$ cat config.mk
export PLATFORM = asap7
export DESIGN_NAME = xalu_seq
export DESIGN_NICKNAME = d
export VERILOG_FILES = /design/src/rtl/xalu_seq.sv
export SDC_FILE = /design/constraint.sdc
export NUM_CORES = 1
export LEC_CHECK = 0
export ABC_AREA = 1
export BUFFER_PORTS_ARGS = -buffer_cell BUFx4_ASAP7_75t_R
export CORE_AREA = 2 2 13.8 15.1
export CORNER = BC
export CTS_BUF_LIST = BUFx16f_ASAP7_75t_R
export CTS_CLUSTER_DIAMETER = 40
export CTS_CLUSTER_SIZE = 40
export DETAILED_ROUTE_END_ITERATION = 8
export DIE_AREA = 0 0 15.8 17.1
export PLACE_DENSITY = 0.84
export SKIP_LAST_GASP = 1
export SLEW_MARGIN = 20
export SYNTH_ARGS = -nofsm -noshare
export SYNTH_HDL_FRONTEND = slang
export SYNTH_SLANG_ARGS = --single-unit
$ cat constraint.sdc
# times in ps, capacitances in fF
create_clock -name clk -period 540 [get_ports clk]
set_clock_uncertainty 10 [all_clocks]
set_input_delay 27 -clock clk [delete_from_list [all_inputs] [get_ports clk]]
set_output_delay 27 -clock clk [all_outputs]
set_load 2 [all_outputs]
$ cat src/rtl/xalu_seq.sv
// xalu_seq: sequential ALU with single-cycle logic/arithmetic, multi-cycle SHR and shift-add MUL
// Ports: clk/rst (sync, active-high); start/f/a/b/use_acc/ci/com request an operation;
// y/co/zero/neg_zero/equ are the registered result and flags; busy/done report progress.
module xalu_seq #(
    parameter int WIDTH = 8,
    parameter int SAW   = $clog2(WIDTH)
) (
    input  logic             clk,
    input  logic             rst,
    input  logic             start,
    input  logic [2:0]       f,
    input  logic [WIDTH-1:0] a,
    input  logic [WIDTH-1:0] b,
    input  logic             use_acc,
    input  logic             ci,
    input  logic             com,
    output logic [WIDTH-1:0] y,
    output logic             co,
    output logic             zero,
    output logic             neg_zero,
    output logic             equ,
    output logic             busy,
    output logic             done
);
    // One counter serves both the shift amount and the multiplier bit count.
    localparam int CW = (SAW > $clog2(WIDTH + 1)) ? SAW : $clog2(WIDTH + 1);
    typedef enum logic [1:0] {S_IDLE, S_SHIFT, S_MUL} state_t;
    state_t r_state, w_next;
    logic [WIDTH-1:0]   r_y, r_sh, r_mp;
    logic [2*WIDTH-1:0] r_prod, r_mc;
    logic [CW-1:0]      r_cnt;
    logic               r_co, r_zero, r_nz, r_equ, r_done, r_ci, r_com, r_eq;
    logic               w_acc, w_single, w_commit, w_sco, w_co, w_eq, w_com;
    logic [WIDTH-1:0]   w_opa, w_sres, w_res, w_sh_next, w_y;
    logic [WIDTH:0]     w_add, w_sub;
    logic [2*WIDTH-1:0] w_prod_next;
    logic [SAW-1:0]     w_n;

    always_comb begin
        w_opa       = use_acc ? r_y : a;
        w_n         = b[SAW-1:0];
        w_acc       = (r_state == S_IDLE) && start;
        w_add       = {1'b0, w_opa} + {1'b0, b} + {{WIDTH{1'b0}}, ci};
        w_sub       = {1'b0, w_opa} + {1'b0, ~b} + {{WIDTH{1'b0}}, ci};
        // SHR by zero completes immediately as a pass of operand A.
        w_single    = (f <= 3'd5) || ((f == 3'd6) && (w_n == '0));
        w_sco       = (f == 3'd0) ? w_add[WIDTH] : (f == 3'd4) ? w_sub[WIDTH] : 1'b0;
        w_sres      = (f == 3'd0) ? w_add[WIDTH-1:0] :
                      (f == 3'd1) ? (w_opa & b) :
                      (f == 3'd2) ? (w_opa | b) :
                      (f == 3'd3) ? (w_opa ^ b) :
                      (f == 3'd4) ? w_sub[WIDTH-1:0] :
                      (f == 3'd5) ? b : w_opa;
        w_sh_next   = {r_ci, r_sh[WIDTH-1:1]};
        w_prod_next = r_prod + (r_mp[0] ? r_mc : '0);
        // Multi-cycle ops finish on the cycle their counter reaches one.
        w_commit    = (w_acc && w_single) || ((r_state != S_IDLE) && (r_cnt == CW'(1)));
        w_res       = (r_state == S_SHIFT) ? w_sh_next :
                      (r_state == S_MUL)   ? w_prod_next[WIDTH-1:0] : w_sres;
        w_co        = (r_state == S_SHIFT) ? r_sh[0] :
                      (r_state == S_MUL)   ? |w_prod_next[2*WIDTH-1:WIDTH] : w_sco;
        w_eq        = (r_state == S_IDLE) ? (w_opa == b) : r_eq;
        w_com       = (r_state == S_IDLE) ? com : r_com;
        w_y         = w_res ^ {WIDTH{w_com}};
    end

    always_ff @(posedge clk) begin
        if (rst) r_state <= S_IDLE;
        else     r_state <= w_next;
    end

    always_comb begin
        w_next = r_state;
        case (r_state)
            S_IDLE:  w_next = !w_acc ? S_IDLE : (f == 3'd7) ? S_MUL : w_single ? S_IDLE : S_SHIFT;
            S_SHIFT: w_next = (r_cnt == CW'(1)) ? S_IDLE : S_SHIFT;
            S_MUL:   w_next = (r_cnt == CW'(1)) ? S_IDLE : S_MUL;
            default: w_next = S_IDLE;
        endcase
    end

    always_comb begin
        busy     = (r_state != S_IDLE);
        done     = r_done;
        y        = r_y;
        co       = r_co;
        zero     = r_zero;
        neg_zero = r_nz;
        equ      = r_equ;
    end

    always_ff @(posedge clk) begin
        if (rst) begin
            r_y    <= '0;
            r_co   <= 1'b0;
            r_zero <= 1'b1;
            r_nz   <= 1'b0;
            r_equ  <= 1'b0;
            r_done <= 1'b0;
            r_ci   <= 1'b0;
            r_com  <= 1'b0;
            r_eq   <= 1'b0;
            r_sh   <= '0;
            r_prod <= '0;
            r_mc   <= '0;
            r_mp   <= '0;
            r_cnt  <= '0;
        end else begin
            r_done <= w_commit;
            if (w_commit) begin
                r_y    <= w_y;
                r_co   <= w_co;
                r_zero <= (w_y == '0);
                r_nz   <= &w_y;
                r_equ  <= w_eq;
            end
            if (w_acc) begin
                r_ci   <= ci;
                r_com  <= com;
                r_eq   <= (w_opa == b);
                r_sh   <= w_opa;
                r_prod <= '0;
                r_mc   <= {{WIDTH{1'b0}}, w_opa};
                r_mp   <= b;
                r_cnt  <= (f == 3'd7) ? CW'(WIDTH) : CW'(w_n);
            end else if (r_state == S_SHIFT) begin
                r_sh   <= w_sh_next;
                r_cnt  <= r_cnt - CW'(1);
            end else if (r_state == S_MUL) begin
                r_prod <= w_prod_next;
                r_mc   <= r_mc << 1;
                r_mp   <= r_mp >> 1;
                r_cnt  <= r_cnt - CW'(1);
            end
        end
    end
endmodule

== Yosys cells after proc, flatten, opt, wreduce, memory -nomap -nowiden ==
Cells that the tools add are included.

* $lt $le $gt $ge: 1
* Add/subtract/negate cells: 6
* Reduce and logical (&&, ||, !) cells: 19
* Bitwise logic cells: 6
* Eq/ne operators: 12
* Multiplexer cells: 34

{| class="wikitable"
|+ Operators by type and width
! kind !! count
|-
| 8-bit 2-to-1 mux || 17
|-
| 8-bit by 8-bit adder with 9-bit output || 2
|-
| 9-bit by 1-bit adder with 9-bit output || 2
|-
| 16-bit adder || 1
|-
| 16-bit 2-to-1 mux || 1
|-
| 4-bit 2-to-1 mux || 4
|-
| 8-bit XOR || 2
|-
| 3-bit == test (second input constant) || 4
|-
| 8-bit bitwise AND || 1
|-
| 8-bit == test || 1
|-
| 8-bit logical NOT || 1
|-
| 1-bit 2-to-1 mux || 8
|-
| 8-bit inverter || 1
|-
| 8-bit bitwise OR || 1
|-
| 8-bit AND reduction || 1
|-
| 8-bit OR reduction || 1
|-
| 3-bit by 2-bit == test with 1-bit output (second input constant) || 2
|-
| 3-bit logical NOT || 2
|-
| 2-bit 2-to-1 mux || 3
|-
| 2-bit case mux with 3 select lines || 1
|-
| 2-bit nonzero test || 3
|-
| 4-bit by 1-bit == test with 1-bit output (second input constant) || 1
|-
| 1-bit logical AND || 4
|-
| 2-bit AND reduction || 2
|-
| other kinds (11) || 12
|}

* Bits in registers: 70
* Input port bits: 25

== Depth between registers and ports, before layout ==
Gate-level depths: netlist of run 1.

* Depth in word-level cells: 12
* Gate-level depth with buffers: 22
* Mapped depth without buffers: 21

== Least setup slack after synthesis of run 1 ==
Ideal clock, no wire load.

* Path type: register to register
* From: reg r_mp[0]
* To: reg r_co, in the netlist co
* Cell stages (with the launch flop): 20
* Setup time: 10.8 ps
* Arrival time: 381.0 ps
* Data required time: 519.2 ps
* Setup slack: 138.2 ps
* Cell sequence: DFFHQNx1 -> INVx2 -> BUFx2 -> AND3x1 -> NOR2x1 -> AND2x2 -> AND3x1 -> INVx1 -> NOR2x1 -> OR3x1 -> AND2x2 -> OA21x2 -> FAx1 -> FAx1 -> XOR2x2 -> XOR2x2 -> AND5x1 -> AND3x1 -> OA21x2 -> OAI21x1

* Longest elaborated chain between the ends: 5

{| class="wikitable"
|+ RTL lines
! item !! RTL line !! source
|-
| start, declared || 29 || <nowiki>logic [WIDTH-1:0] r_y, r_sh, r_mp;</nowiki>
|-
| start signal, assigned || 132 || <nowiki>r_mp <= r_mp >> 1;</nowiki>
|-
| 16-bit 2-to-1 mux || 55 || <nowiki>w_prod_next = r_prod + (r_mp[0] ? r_mc : '0);</nowiki>
|-
| 16-bit adder || 55 ||
|-
| 8-bit OR reduction || 61 || <nowiki>(r_state == S_MUL) ? |w_prod_next[2*WIDTH-1:WIDTH] : w_sco;</nowiki>
|-
| 1-bit 2-to-1 mux || 61 ||
|-
| 1-bit 2-to-1 mux || 60 || <nowiki>w_co = (r_state == S_SHIFT) ? r_sh[0] :</nowiki>
|-
| end signal, assigned || 112 || <nowiki>r_co <= w_co;</nowiki>
|-
| end, declared || 32 || <nowiki>logic r_co, r_zero, r_nz, r_equ, r_done, r_ci, r_com, r_eq;</nowiki>
|}

Every way passes these cells.
A chain may end at the register's enable or synchronous reset.

== Worst setup path after layout of run 1 ==
Ends and elaborated chain as after synthesis.

==> results.md, run 1 <==
- Status: finished with violations
- Failing checks: negative hold slack
- Asr flop ratio synth: 0%
- Total global routing overflow: 0
- Critical Path Most Common Cell: AND3x1
- DRC violations left: 0
- Initial Util: 59.94%
- Critical-path cell list: INVx2, AND3x1, NOR2x1, AND3x1, AND2x2, AND3x1, OR3x1, AND2x2, OA21x2, FAx1, FAx1, XOR2x2, XOR2x2, AND5x1, AND3x1, OA21x2, OAI21x1
- Share of layout cells above drive strength 1: approximately a quarter
- Max stage delay cell, worst path: DFFHQNx1
- Critical path startpoint category: flip-flop
- CTS Hold Bufs: 0
- Slew HR: 45.68%
- Arrival time at the worst endpoint: 474 ps
- Final Max Tran Viols: 0
- Starting DRT DRC Count: between 150 and 200
- Area Overhead vs Synth: 7.623%
- Pwr dens: 7044 nW/um2
- Mapped Avg Cell Area: approximately 0.11 um2
- Top-count cell post-synth: INVx1
- Die area: roughly 270 um2
- Most common library cells after synthesis: INVx1, AO21x1, NOR2x1
- Hold endpoint: y[7]$_SDFFE_PP0P_
- Worst-Skew Late Latency: 40 ps
- M4 Usage GRT: slightly above 2%
- ANT nets after route: 0
- Min-delay src: rst
- Via count: 6,855
- Min-Delay Path Depth: 2
- Leading area contributor after synthesis: DFFHQNx1
- TritonCTS Buffers: 9
- Port Buffers: 38
- Final worst slack: ~91 ps
- Yosys top cell area share: 22.90%
- GP Congestion: 0.5969
- Final Hold Fails: 1
- M3 usage: a little under a fifth
- Post-synthesis sequential area ratio: 22.90%
- Crit path time final: 449.4 ps
- Largest net degree at the start of global routing: 34
- Post-Syn Area: between 80 and 90 um2
- Netlist cell types: around 40
- Fin crit share: 83.22%
- Peak VDD IR: 0.002321 V
- Crit path max fanout: 15
- Routed wire length: 1910 um
- Post-DP HPWL: 1507 um
- DR vias/cell: 7.371
- Leakage power: 62.20 nW
- H-tree depth: 3
- Synthesized net count: 854
- WHS: -1.269 ps
- Clk slew on worst S/H paths: between 8 and 9 ps
- Antenna fix cells: 0
- Hold crit path type: input pin to flip-flop
- Core area: 148.7 um2
- Worst setup path category: flip-flop to flip-flop
- CTS tree: built
- Worst flop-to-flop path startpoint: r_mp[0]$_SDFFE_PP0P_
- Clk sinks: 70
- CTS max path bufs: 2
- Drt wl/cell: around 2.1 um
- R2r setup slk: 91 ps
- CP required: ~560 ps
- Top Ports: 39
- Vias in the first global route: 6,171
- FF+latch count, synth: 70
- Synth area leaders: DFFHQNx1, AOI21x1, AO21x1, OAI21x1, NOR2x1
- Final setup violation count: 0
- Yosys Warn Count: 1
- Setup WS pre-CTS: around 88 ps
- Clk root buf: BUFx16f
- Core Rows: 47
- RSZ-0062 raised after global routing: false
- Core Util, Final: 64.51%
- Element type at the critical path end: flip-flop
- First-pass iteration count of the detailed router: 4
- F_max: 2225 MHz
- Max-cap viol count: 0
- Nets@finish: 871
- Worst-margin pin slew: 173.8 ps
- Reg2reg end: co$_SDFFE_PP0P_
- Cts repair resizes: 0
- Setup_tns: 0 ps
- First-pass GRT wire length: between 3000 and 4000 um
- Mapped Cells: 816
- Busiest grt layer: M3
- # Post-CTS Setup Buffers: 0
- Worst Reg-to-Reg Cells: 17
- Top FF cell, synth: DFFHQNx1
- Fillers: 816
- Die Y-Extent: 17.10 um
- Largest stage delay, worst path: 68 ps
- Chip width: around 16 um
- M2 Use GR: 17.69%
- GRT Util Overall: 8.490%
[where the power goes]
group | internal (W) | total [W] | switching, W
sequential | 0.000212 | 0.000221 | 0.00000925
combinational | 0.0000899 | 0.000211 | 0.000121
clock | 0.000154 | 0.000244 | 0.0000891
total | 0.000456 | 0.000676 | 0.000220
[worst max path at each step]
stage	startpoint	to	slack [ps]	depth (start not counted)
after floorplan	r_mp[0]$_SDFFE_PP0P_	co$_SDFFE_PP0P_	138	19
after global placement	r_mp[0]$_SDFFE_PP0P_	co$_SDFFE_PP0P_	93	17
after detailed placement	r_mp[0]$_SDFFE_PP0P_	co$_SDFFE_PP0P_	88	17
after CTS	r_mp[0]$_SDFFE_PP0P_	co$_SDFFE_PP0P_	92	17
after global routing	r_mp[0]$_SDFFE_PP0P_	co$_SDFFE_PP0P_	74	17
final	r_mp[0]$_SDFFE_PP0P_	co$_SDFFE_PP0P_	91	17
[state kept, by name (all words and copies together), names as in the netlist, 2 cells and up]
signal / count
r_cnt: 4
r_mc: 16
r_mp: 8
r_prod: 16
r_sh: 8
r_state: 2
y: 8
[layer usage]
metal	up-vias	part of all wire, %	wire length (um)
M1	2662	-	-
M2	3695	34	643
M3	436	54	1037
M4	58	9.6	183
M5	4	2.3	44
M6	0	0.052	1
M7	-	0	0
[critical path: cells and delay by family, from the launching register on]
| family | cells | cell delay (ps) |
|---|---|---|
| compound gates | 3 | 42 |
| simple gates | 9 | 186 |
| xor+xnor | 2 | 54 |
| fa+ha+maj | 2 | 42 |
| buf+inv | 1 | 40 |
| flops | 1 | 68 |
[cells in the final DEF (no fill, tap or decap), types with 9 or more instances in the layout]
cell type  netlist  layout
FAx1            13      13
NAND2x1         53      53
INVx1          138     138
AOI21x1         64      64
BUFx16f          0       9
NOR2x1          74      74
OR2x2           11      11
BUFx4            0      38
DFFHQNx1        70      70
OA21x2          48      48
AND3x1          34      34
AND2x2          55      55
XOR2x2          15      15
INVx2           10      14
OAI21x1         56      56
AO21x1          83      83
AO32x1          14      14
[logic make-up (layout without fill, tap and decap cells)]
family	Yosys count	in the layout	synth area share, %
XOR/XNOR	19	19	3.435
AO/OA/AOI/OAI	281	281	33.81
buffers and inverters	183	203	11.21
AND/OR/NAND/NOR	247	247	25.22
adder cells (fa/ha/maj)	16	16	3.419
flip-flops	70	70	22.90
[final cells by class]
type	count	area, um2	area share (%)
clock buffer	9	2.887	3.010
tap	94	2.741	2.858
clock inverter	5	0.3353	0.3496
inverter	149	6.765	7.053
timing repair buffer	40	4.053	4.226
sequential	70	20.41	21.28
multi-input combinational	563	58.73	61.23
[stage by stage]
stage                     cells  cell area (um2)  hold slack, ps  total power, W
after global placement      916            92.70           33.27       0.0004334
after detailed placement    916            92.70           33.42       0.0004349
after floorplan             816            89.13           22.57       0.0004067
after CTS                   930            95.92           1.007       0.0006746
final                       930            95.92          -1.269       0.0006757
after global routing        930            95.92           1.984       0.0006901
No activity file was read; power rests on OpenSTA's default activity.
==> inputs of run 2 (changes only) <==
Settings changed: CORE_AREA 2 2 13.8 15.1 to 2 2 14.2 15.6, DIE_AREA 0 0 15.8 17.1 to 0 0 16.2 17.6, PLACE_DENSITY 0.84 to 0.83.
Clock period 540 ps to 380 ps, I/O delays scaled along.
==> results.md, run 2 (synthesis gave the netlist of run 1 again) <==
- Status: finished, final reports clean
- Via count: 7,017 (+2.4%)
- Critical-path cell list: BUFx6f, NOR2x2, XOR2x2, AND2x4, AND3x1, AND3x1, OR3x1, AND2x2, OA21x2, FAx1, FAx1, XOR2x2, XOR2x2, AND5x1, AND3x1, OA21x2, OAI21x1
- Share of layout cells above drive strength 1: 29.38% (+4.4 points)
- Min-Delay Path Depth: 3 (+1)
- Crit path time final: 378.0 ps (-71.36 ps)
- Critical path startpoint category: flip-flop
- CP required: 403 ps (-161 ps)
- Drt wl/cell: 1.966 um (-4.3%)
- Worst setup path category: flip-flop to flip-flop
- Commonest non-fill, non-tap cells in the layout: INVx1, AO21x1, NOR2x1
- Final Max Tran Viols: 0 (unchanged)
- RSZ-0062 raised after global routing: true
- Slew HR: 48.88% (+3.2 points)
- Worst Reg-to-Reg Cells: 17 (unchanged)
- Final non-filler cell total: 983 (+5.7%)
- Nets@finish: 918 (+5.4%)
- Clk root buf: BUFx16f
- Top Ports: 39 (unchanged)
- ANT nets after route: 0 (unchanged)
- DRC violations left: 0 (unchanged)
- Chip width: 16.20 um (+2.5%)
- Fillers: 833 (+2.1%)
- Routed wire length: 1933 um (+1.2%)
- Max-cap viol count: 0 (unchanged)
- CTS max path bufs: 2 (unchanged)
- Hold crit path type: input pin to flip-flop
- Max stage delay cell, worst path: DFFHQNx1
- H-tree depth: 3 (unchanged)
- TritonCTS Buffers: 9 (unchanged)
- Fin crit share: 99.48% (+16 points)
- Cell internal pwr: 0.0006588 W (+44%)
- Die area: 285.1 um2 (+5.5%)
- Net Sw Frac: 32.35% (-0.16 points)
- Commonest non-fill, non-tap cell in the layout: INVx1
- Antenna fix cells: 0 (unchanged)
- Element type at the critical path end: flip-flop
- Placed Instances: 963 (+5.1%)
- Arrival time at the worst endpoint: 401 ps (-72 ps)
- Port Buffers: 38 (unchanged)
- Peak VDD IR: 0.003389 V (+46%)
- F_max: 2645 MHz (+19%)
- CTS tree: built
- Core Rows: 49 (+4.3%)
- Initial Util: 55.69% (-4.2 points)
- DR vias/cell: 7.138 (-3.2%)
- Sequential share of power: 32.1% (-0.6 points)
- Final setup violation count: 0 (unchanged)
- GRT Util Overall: 8.256% (-0.23 points)
- Regs by FF count: r_mc x16, r_prod x16
- Pwr dens: 9660 nW/um2 (+37%)
- Total global routing overflow: 0 (unchanged)
- Die Y-Extent: 17.60 um (+2.9%)
- Worst-Skew Late Latency: 38 ps (-2 ps)
- Clk sinks: 70 (unchanged)
- Final Hold Fails: 0 (-1)
- First-pass GRT wire length: 3085 um (+2.8%)
- Final worst slack: 1.976 ps (-88.64 ps)
- Vias in the first global route: 6,420 (+4.0%)
- Crit path max fanout: 8 (-7)
- Clock share of power: 35.6% (-0.4 points)
- Starting DRT DRC Count: 151 (-21%)
- Leakage power: 67.43 nW (+8.4%)
- Clk slew on worst S/H paths: 8 ps (about the same)
- Core area: 160.0 um2 (+7.6%)
- First-pass iteration count of the detailed router: 4 (unchanged)
- GP Congestion: 0.6200 (+3.9%)
- Setup WS pre-CTS: -3.883 ps (-91.95 ps)
- NetSw: 0.0003150 W (+43%)
- Area Overhead vs Synth: 13.10%
- Largest stage delay, worst path: 45 ps (-22 ps)
- Worst-margin pin slew: 163.6 ps (-10.23 ps)
- Comb pwr share: 32.3% (+1.0 points)
- Core Util, Final: 62.99% (-1.5 points)
- Largest net degree at the start of global routing: 34 (unchanged)
- Post-DP HPWL: 1564 um (+3.8%)
run 2: cell types whose count changed in the layout (fill, tap and decap cells not counted), sizes merged:
cell,delta
INV,+3
BUF,+46
run 2: through the flow:
| stage | TNS (ps) | hold slack [ps] | total power (W) | cell area [um2] |
|---|---|---|---|---|
| after floorplan | -3.845 | 14.57 | 0.0005786 | 89.38 |
| after global placement | 0 | 32.17 | 0.0006260 | 96.93 |
| after detailed placement | -3.883 | 32.80 | 0.0006287 | 96.93 |
| after CTS | 0 | 2.729 | 0.0009731 | 100.5 |
| after global routing | -8.332 | 4.149 | 0.0009969 | 100.8 |
| final | 0 | 5.223 | 0.0009738 | 100.8 |
run 2: power by group through the flow:
stage	registers [W]	logic [W]	clock network, W
floorplan	0.000317	0.000262	0
global placement	0.000319	0.000307	0
detailed placement	0.000319	0.000310	0
CTS	0.000313	0.000312	0.000348
global route	0.000313	0.000326	0.000358
finish	0.000313	0.000314	0.000347
run 2: worst paths after layout:
path	startpoint	slack, ps	endpoint
max	r_mp[0]$_SDFFE_PP0P_	2	co$_SDFFE_PP0P_
min reg2reg	equ$_SDFFE_PP0P_	34	equ$_SDFFE_PP0P_
min	com	5	r_com$_SDFFE_PP0P_
max reg2reg	r_mp[0]$_SDFFE_PP0P_	2	co$_SDFFE_PP0P_
run 2: worst max-delay path, delay by kind of cell (launching register included):
family	cells	cell delay (ps)
flops	1	45
simple gates	8	134
xor+xnor	3	83
buf+inv	1	20
compound gates	3	39
fa+ha+maj	2	41
run 2: area by class of cell:
cell class                      count  area (um2)  area share (%)
Multi-Input combinational cell    563       59.14           58.66
Sequential cell                    70       20.41           20.25
Timing Repair Buffer               86       8.281           8.215
Inverter                          149       6.780           6.725
Clock buffer                        9       2.887           2.864
Tap cell                           98       2.858           2.835
Clock inverter                      7      0.4082          0.4050
Timing Repair inverter              1     0.04374         0.04339
run 2: what timing repair did:
| item | in CTS | in global routing |
|---|---|---|
| hold endpoints to repair | 8 | 0 |
| resized for setup | 1 | 4 |
| hold buffers | 2 | 0 |
| setup buffers | 0 | 1 |
| endpoints found under the setup margin | 1 | 3 |
| cloned | 1 | 0 |
| pin swaps | 1 | 16 |
run 2: layer usage:
| layer | part of all wire [%] | routed length [um] | vias to the layer above | global-route usage, % |
|---|---|---|---|---|
| M3 | 53 | 1023 | 410 | 18.35 |
| M6 | 0 | 0 | 0 | 0 |
| M5 | 2.9 | 57 | 0 | 2.394 |
| M1 | - | - | 2758 | - |
| M2 | 35 | 675 | 3785 | 17.16 |
| M4 | 9.2 | 177 | 64 | 1.770 |
| M7 | 0 | 0 | - | 0 |
==> inputs of run 3 (changes only) <==
Settings changed: CORE_AREA 2 2 14.2 15.6 to 2 2 14.3 15.7, DIE_AREA 0 0 16.2 17.6 to 0 0 16.3 17.7, PLACE_DENSITY 0.83 to 0.82, SKIP_LAST_GASP 1 to default, SLEW_MARGIN 20 to 40.
==> results.md, run 3 (synthesis gave the netlist of run 1 again) <==
- Total chip power: 0.001010 W (+3.7%)
- CTS tree: built
- Crit path max fanout: 8 (unchanged)
- Element type at the critical path end: flip-flop
- Drt wl/cell: 1.990 um (+1.2%)
- Area Overhead vs Synth: 14.02%
- CTS max path bufs: 2 (unchanged)
- First-pass GRT wire length: 3153 um (+2.2%)
- CP bufs+invs: 1 (unchanged)
- Hold crit path type: input pin to flip-flop
- GRT Util Overall: 8.360% (+0.10 points)
- Crit path max-delay family: simple AND/OR/NAND/NOR gates
- Regs by FF count: r_mc x16, r_prod x16
- Chip width: 16.30 um (+0.62%)
- Setup WS pre-CTS: -4.766 ps (-0.8826 ps)
- Largest net degree at the start of global routing: 34 (unchanged)
- Leakage power: 68.18 nW (+1.1%)
- RSZ-0062 raised after global routing: true
- Core Util, Final: 61.68% (-1.3 points)
- Slew HR: 46.91% (-2.0 points)
- TritonCTS Buffers: 9 (unchanged)
- GP Congestion: 0.6065 (-2.2%)
- DRC violations left: 0 (unchanged)
- F_max: 2609 MHz (-1.4%)
- Routed wire length: 1972 um (+2.0%)
- Port Buffers: 38 (unchanged)
- H-tree depth: 3 (unchanged)
- Top Layer Used: M7
- Largest stage delay, worst path: 47 ps (+2 ps)
- Core area: 164.8 um2 (+3.0%)
- Vias in the first global route: 6,544 (+1.9%)
- Commonest non-fill, non-tap cell in the layout: INVx1
- Worst-margin pin slew: 169.9 ps (+6.306 ps)
- M4 routed WL: 196 um (+11%)
- Max-cap viol count: 0 (unchanged)
- Arrival time at the worst endpoint: 405 ps (+3 ps)
- CP required: 401 ps (-2 ps)
- Critical-path cell list: BUFx6f, NOR2x2, XOR2x2, AND2x4, AND3x1, AND3x1, OR3x1, AND2x2, OA21x2, FAx1, FAx1, XOR2x2, XOR2x2, AND5x1, AND3x1, OA21x2, OAI21x1
- Commonest non-fill, non-tap cells in the layout: INVx1, AO21x1, NOR2x1
- Final setup violation count: 1 (+1)
- Failing checks: negative setup slack
- Via count: 7,043 (+0.37%)
- Max stage delay cell, worst path: DFFHQNx1
- WHS: 3.982 ps (-1.241 ps)
- Initial Util: 54.10% (-1.6 points)
- Die Y-Extent: 17.70 um (+0.57%)
- Final non-filler cell total: 991 (+0.81%)
- ANT nets after route: 0 (unchanged)
- Post-DP HPWL: 1562 um (about the same)
- Final worst slack: -3.348 ps (-5.324 ps)
- Worst setup path category: flip-flop to flip-flop
- Clk root buf: BUFx16f
- Critical path startpoint category: flip-flop
- Starting DRT DRC Count: 205 (+36%)
- Placed Instances: 966 (+0.31%)
- Wl on M2: 653 um (-3.3%)
- Pwr dens: 9938 nW/um2 (+2.9%)
- Die area: 288.5 um2 (+1.2%)
- Antenna fix cells: 0 (unchanged)
- Nets@finish: 924 (+0.65%)
- Total global routing overflow: 0 (unchanged)
- Top Ports: 39 (unchanged)
- Share of layout cells above drive strength 1: 30.08% (+0.70 points)
- Core Rows: 50 (+2.0%)
- Crit path time final: 383.3 ps (+5.324 ps)
- Peak VDD IR: 0.003398 V (+0.27%)
- Status: finished with violations
- Clk sinks: 70 (unchanged)
- Detail Route M3 WL: 1055 um (+3.1%)
- DR vias/cell: 7.107 (-0.44%)
- Clk slew on worst S/H paths: 9 ps (about the same)
- Final Max Tran Viols: 0 (unchanged)
- First-pass iteration count of the detailed router: 4 (unchanged)
- Final Hold Fails: 0 (unchanged)
- Fin crit share: 100.9% (+1.4 points)
- Worst-Skew Late Latency: 40 ps (+2 ps)
run 3: power by group:
part / internal [W] / total (W) / switching, W
Sequential: 0.000301 / 0.000312 / 0.0000113
Combinational: 0.000139 / 0.000316 / 0.000177
Clock: 0.000245 / 0.000382 / 0.000137
Total: 0.000685 / 0.00101 / 0.000325
run 3: final timing paths:
path / startpoint / slack (ps) / endpoint / depth (start not counted)
max: r_mp[0]$_SDFFE_PP0P_ / -3 / co$_SDFFE_PP0P_ / 17
min: com / 4 / r_com$_SDFFE_PP0P_ / 3
max reg2reg: r_mp[0]$_SDFFE_PP0P_ / -3 / co$_SDFFE_PP0P_ / 17
min reg2reg: equ$_SDFFE_PP0P_ / 33 / equ$_SDFFE_PP0P_ / 2
run 3: stage by stage:
stage | area (um2) | setup TNS, ps
after floorplan | 89.38 | -3.845
after CTS | 101.2 | 0
after detailed placement | 96.90 | -4.766
final | 101.6 | -3.348
after global placement | 96.90 | -1.211
after global routing | 101.6 | -11.83
run 3: repair_timing:
| item | in CTS | in global routing |
|---|---|---|
| setup endpoints to repair | 1 | 3 |
| setup buffers | 3 | 3 |
| pin swaps | 7 | 10 |
| cloned | 1 | 0 |
| hold buffers | 2 | 0 |
| hold endpoints to repair | 8 | 0 |
| gates resized for setup | 5 | 3 |
run 3: layout make-up:
type	instances	area, um2
Timing Repair inverter	1	0.04374
Sequential cell	70	20.41
Multi-Input combinational cell	563	59.15
Timing Repair Buffer	92	8.690
Clock inverter	6	0.4082
Clock buffer	10	3.208
Inverter	149	6.794
Tap cell	100	2.916
Fill cell	868	63.13
run 3: tightest hold or removal path: stages:
cell,delay [ps]
BUFx4,16
OA21x2,16
OA21x2,11
run 3: per-layer routing:
layer	up-vias	global-route usage, %
M1	2770	-
M2	3755	16.89
M3	439	18.39
M4	68	2.091
M5	6	2.679
M6	5	0.02139
M7	-	0.2907
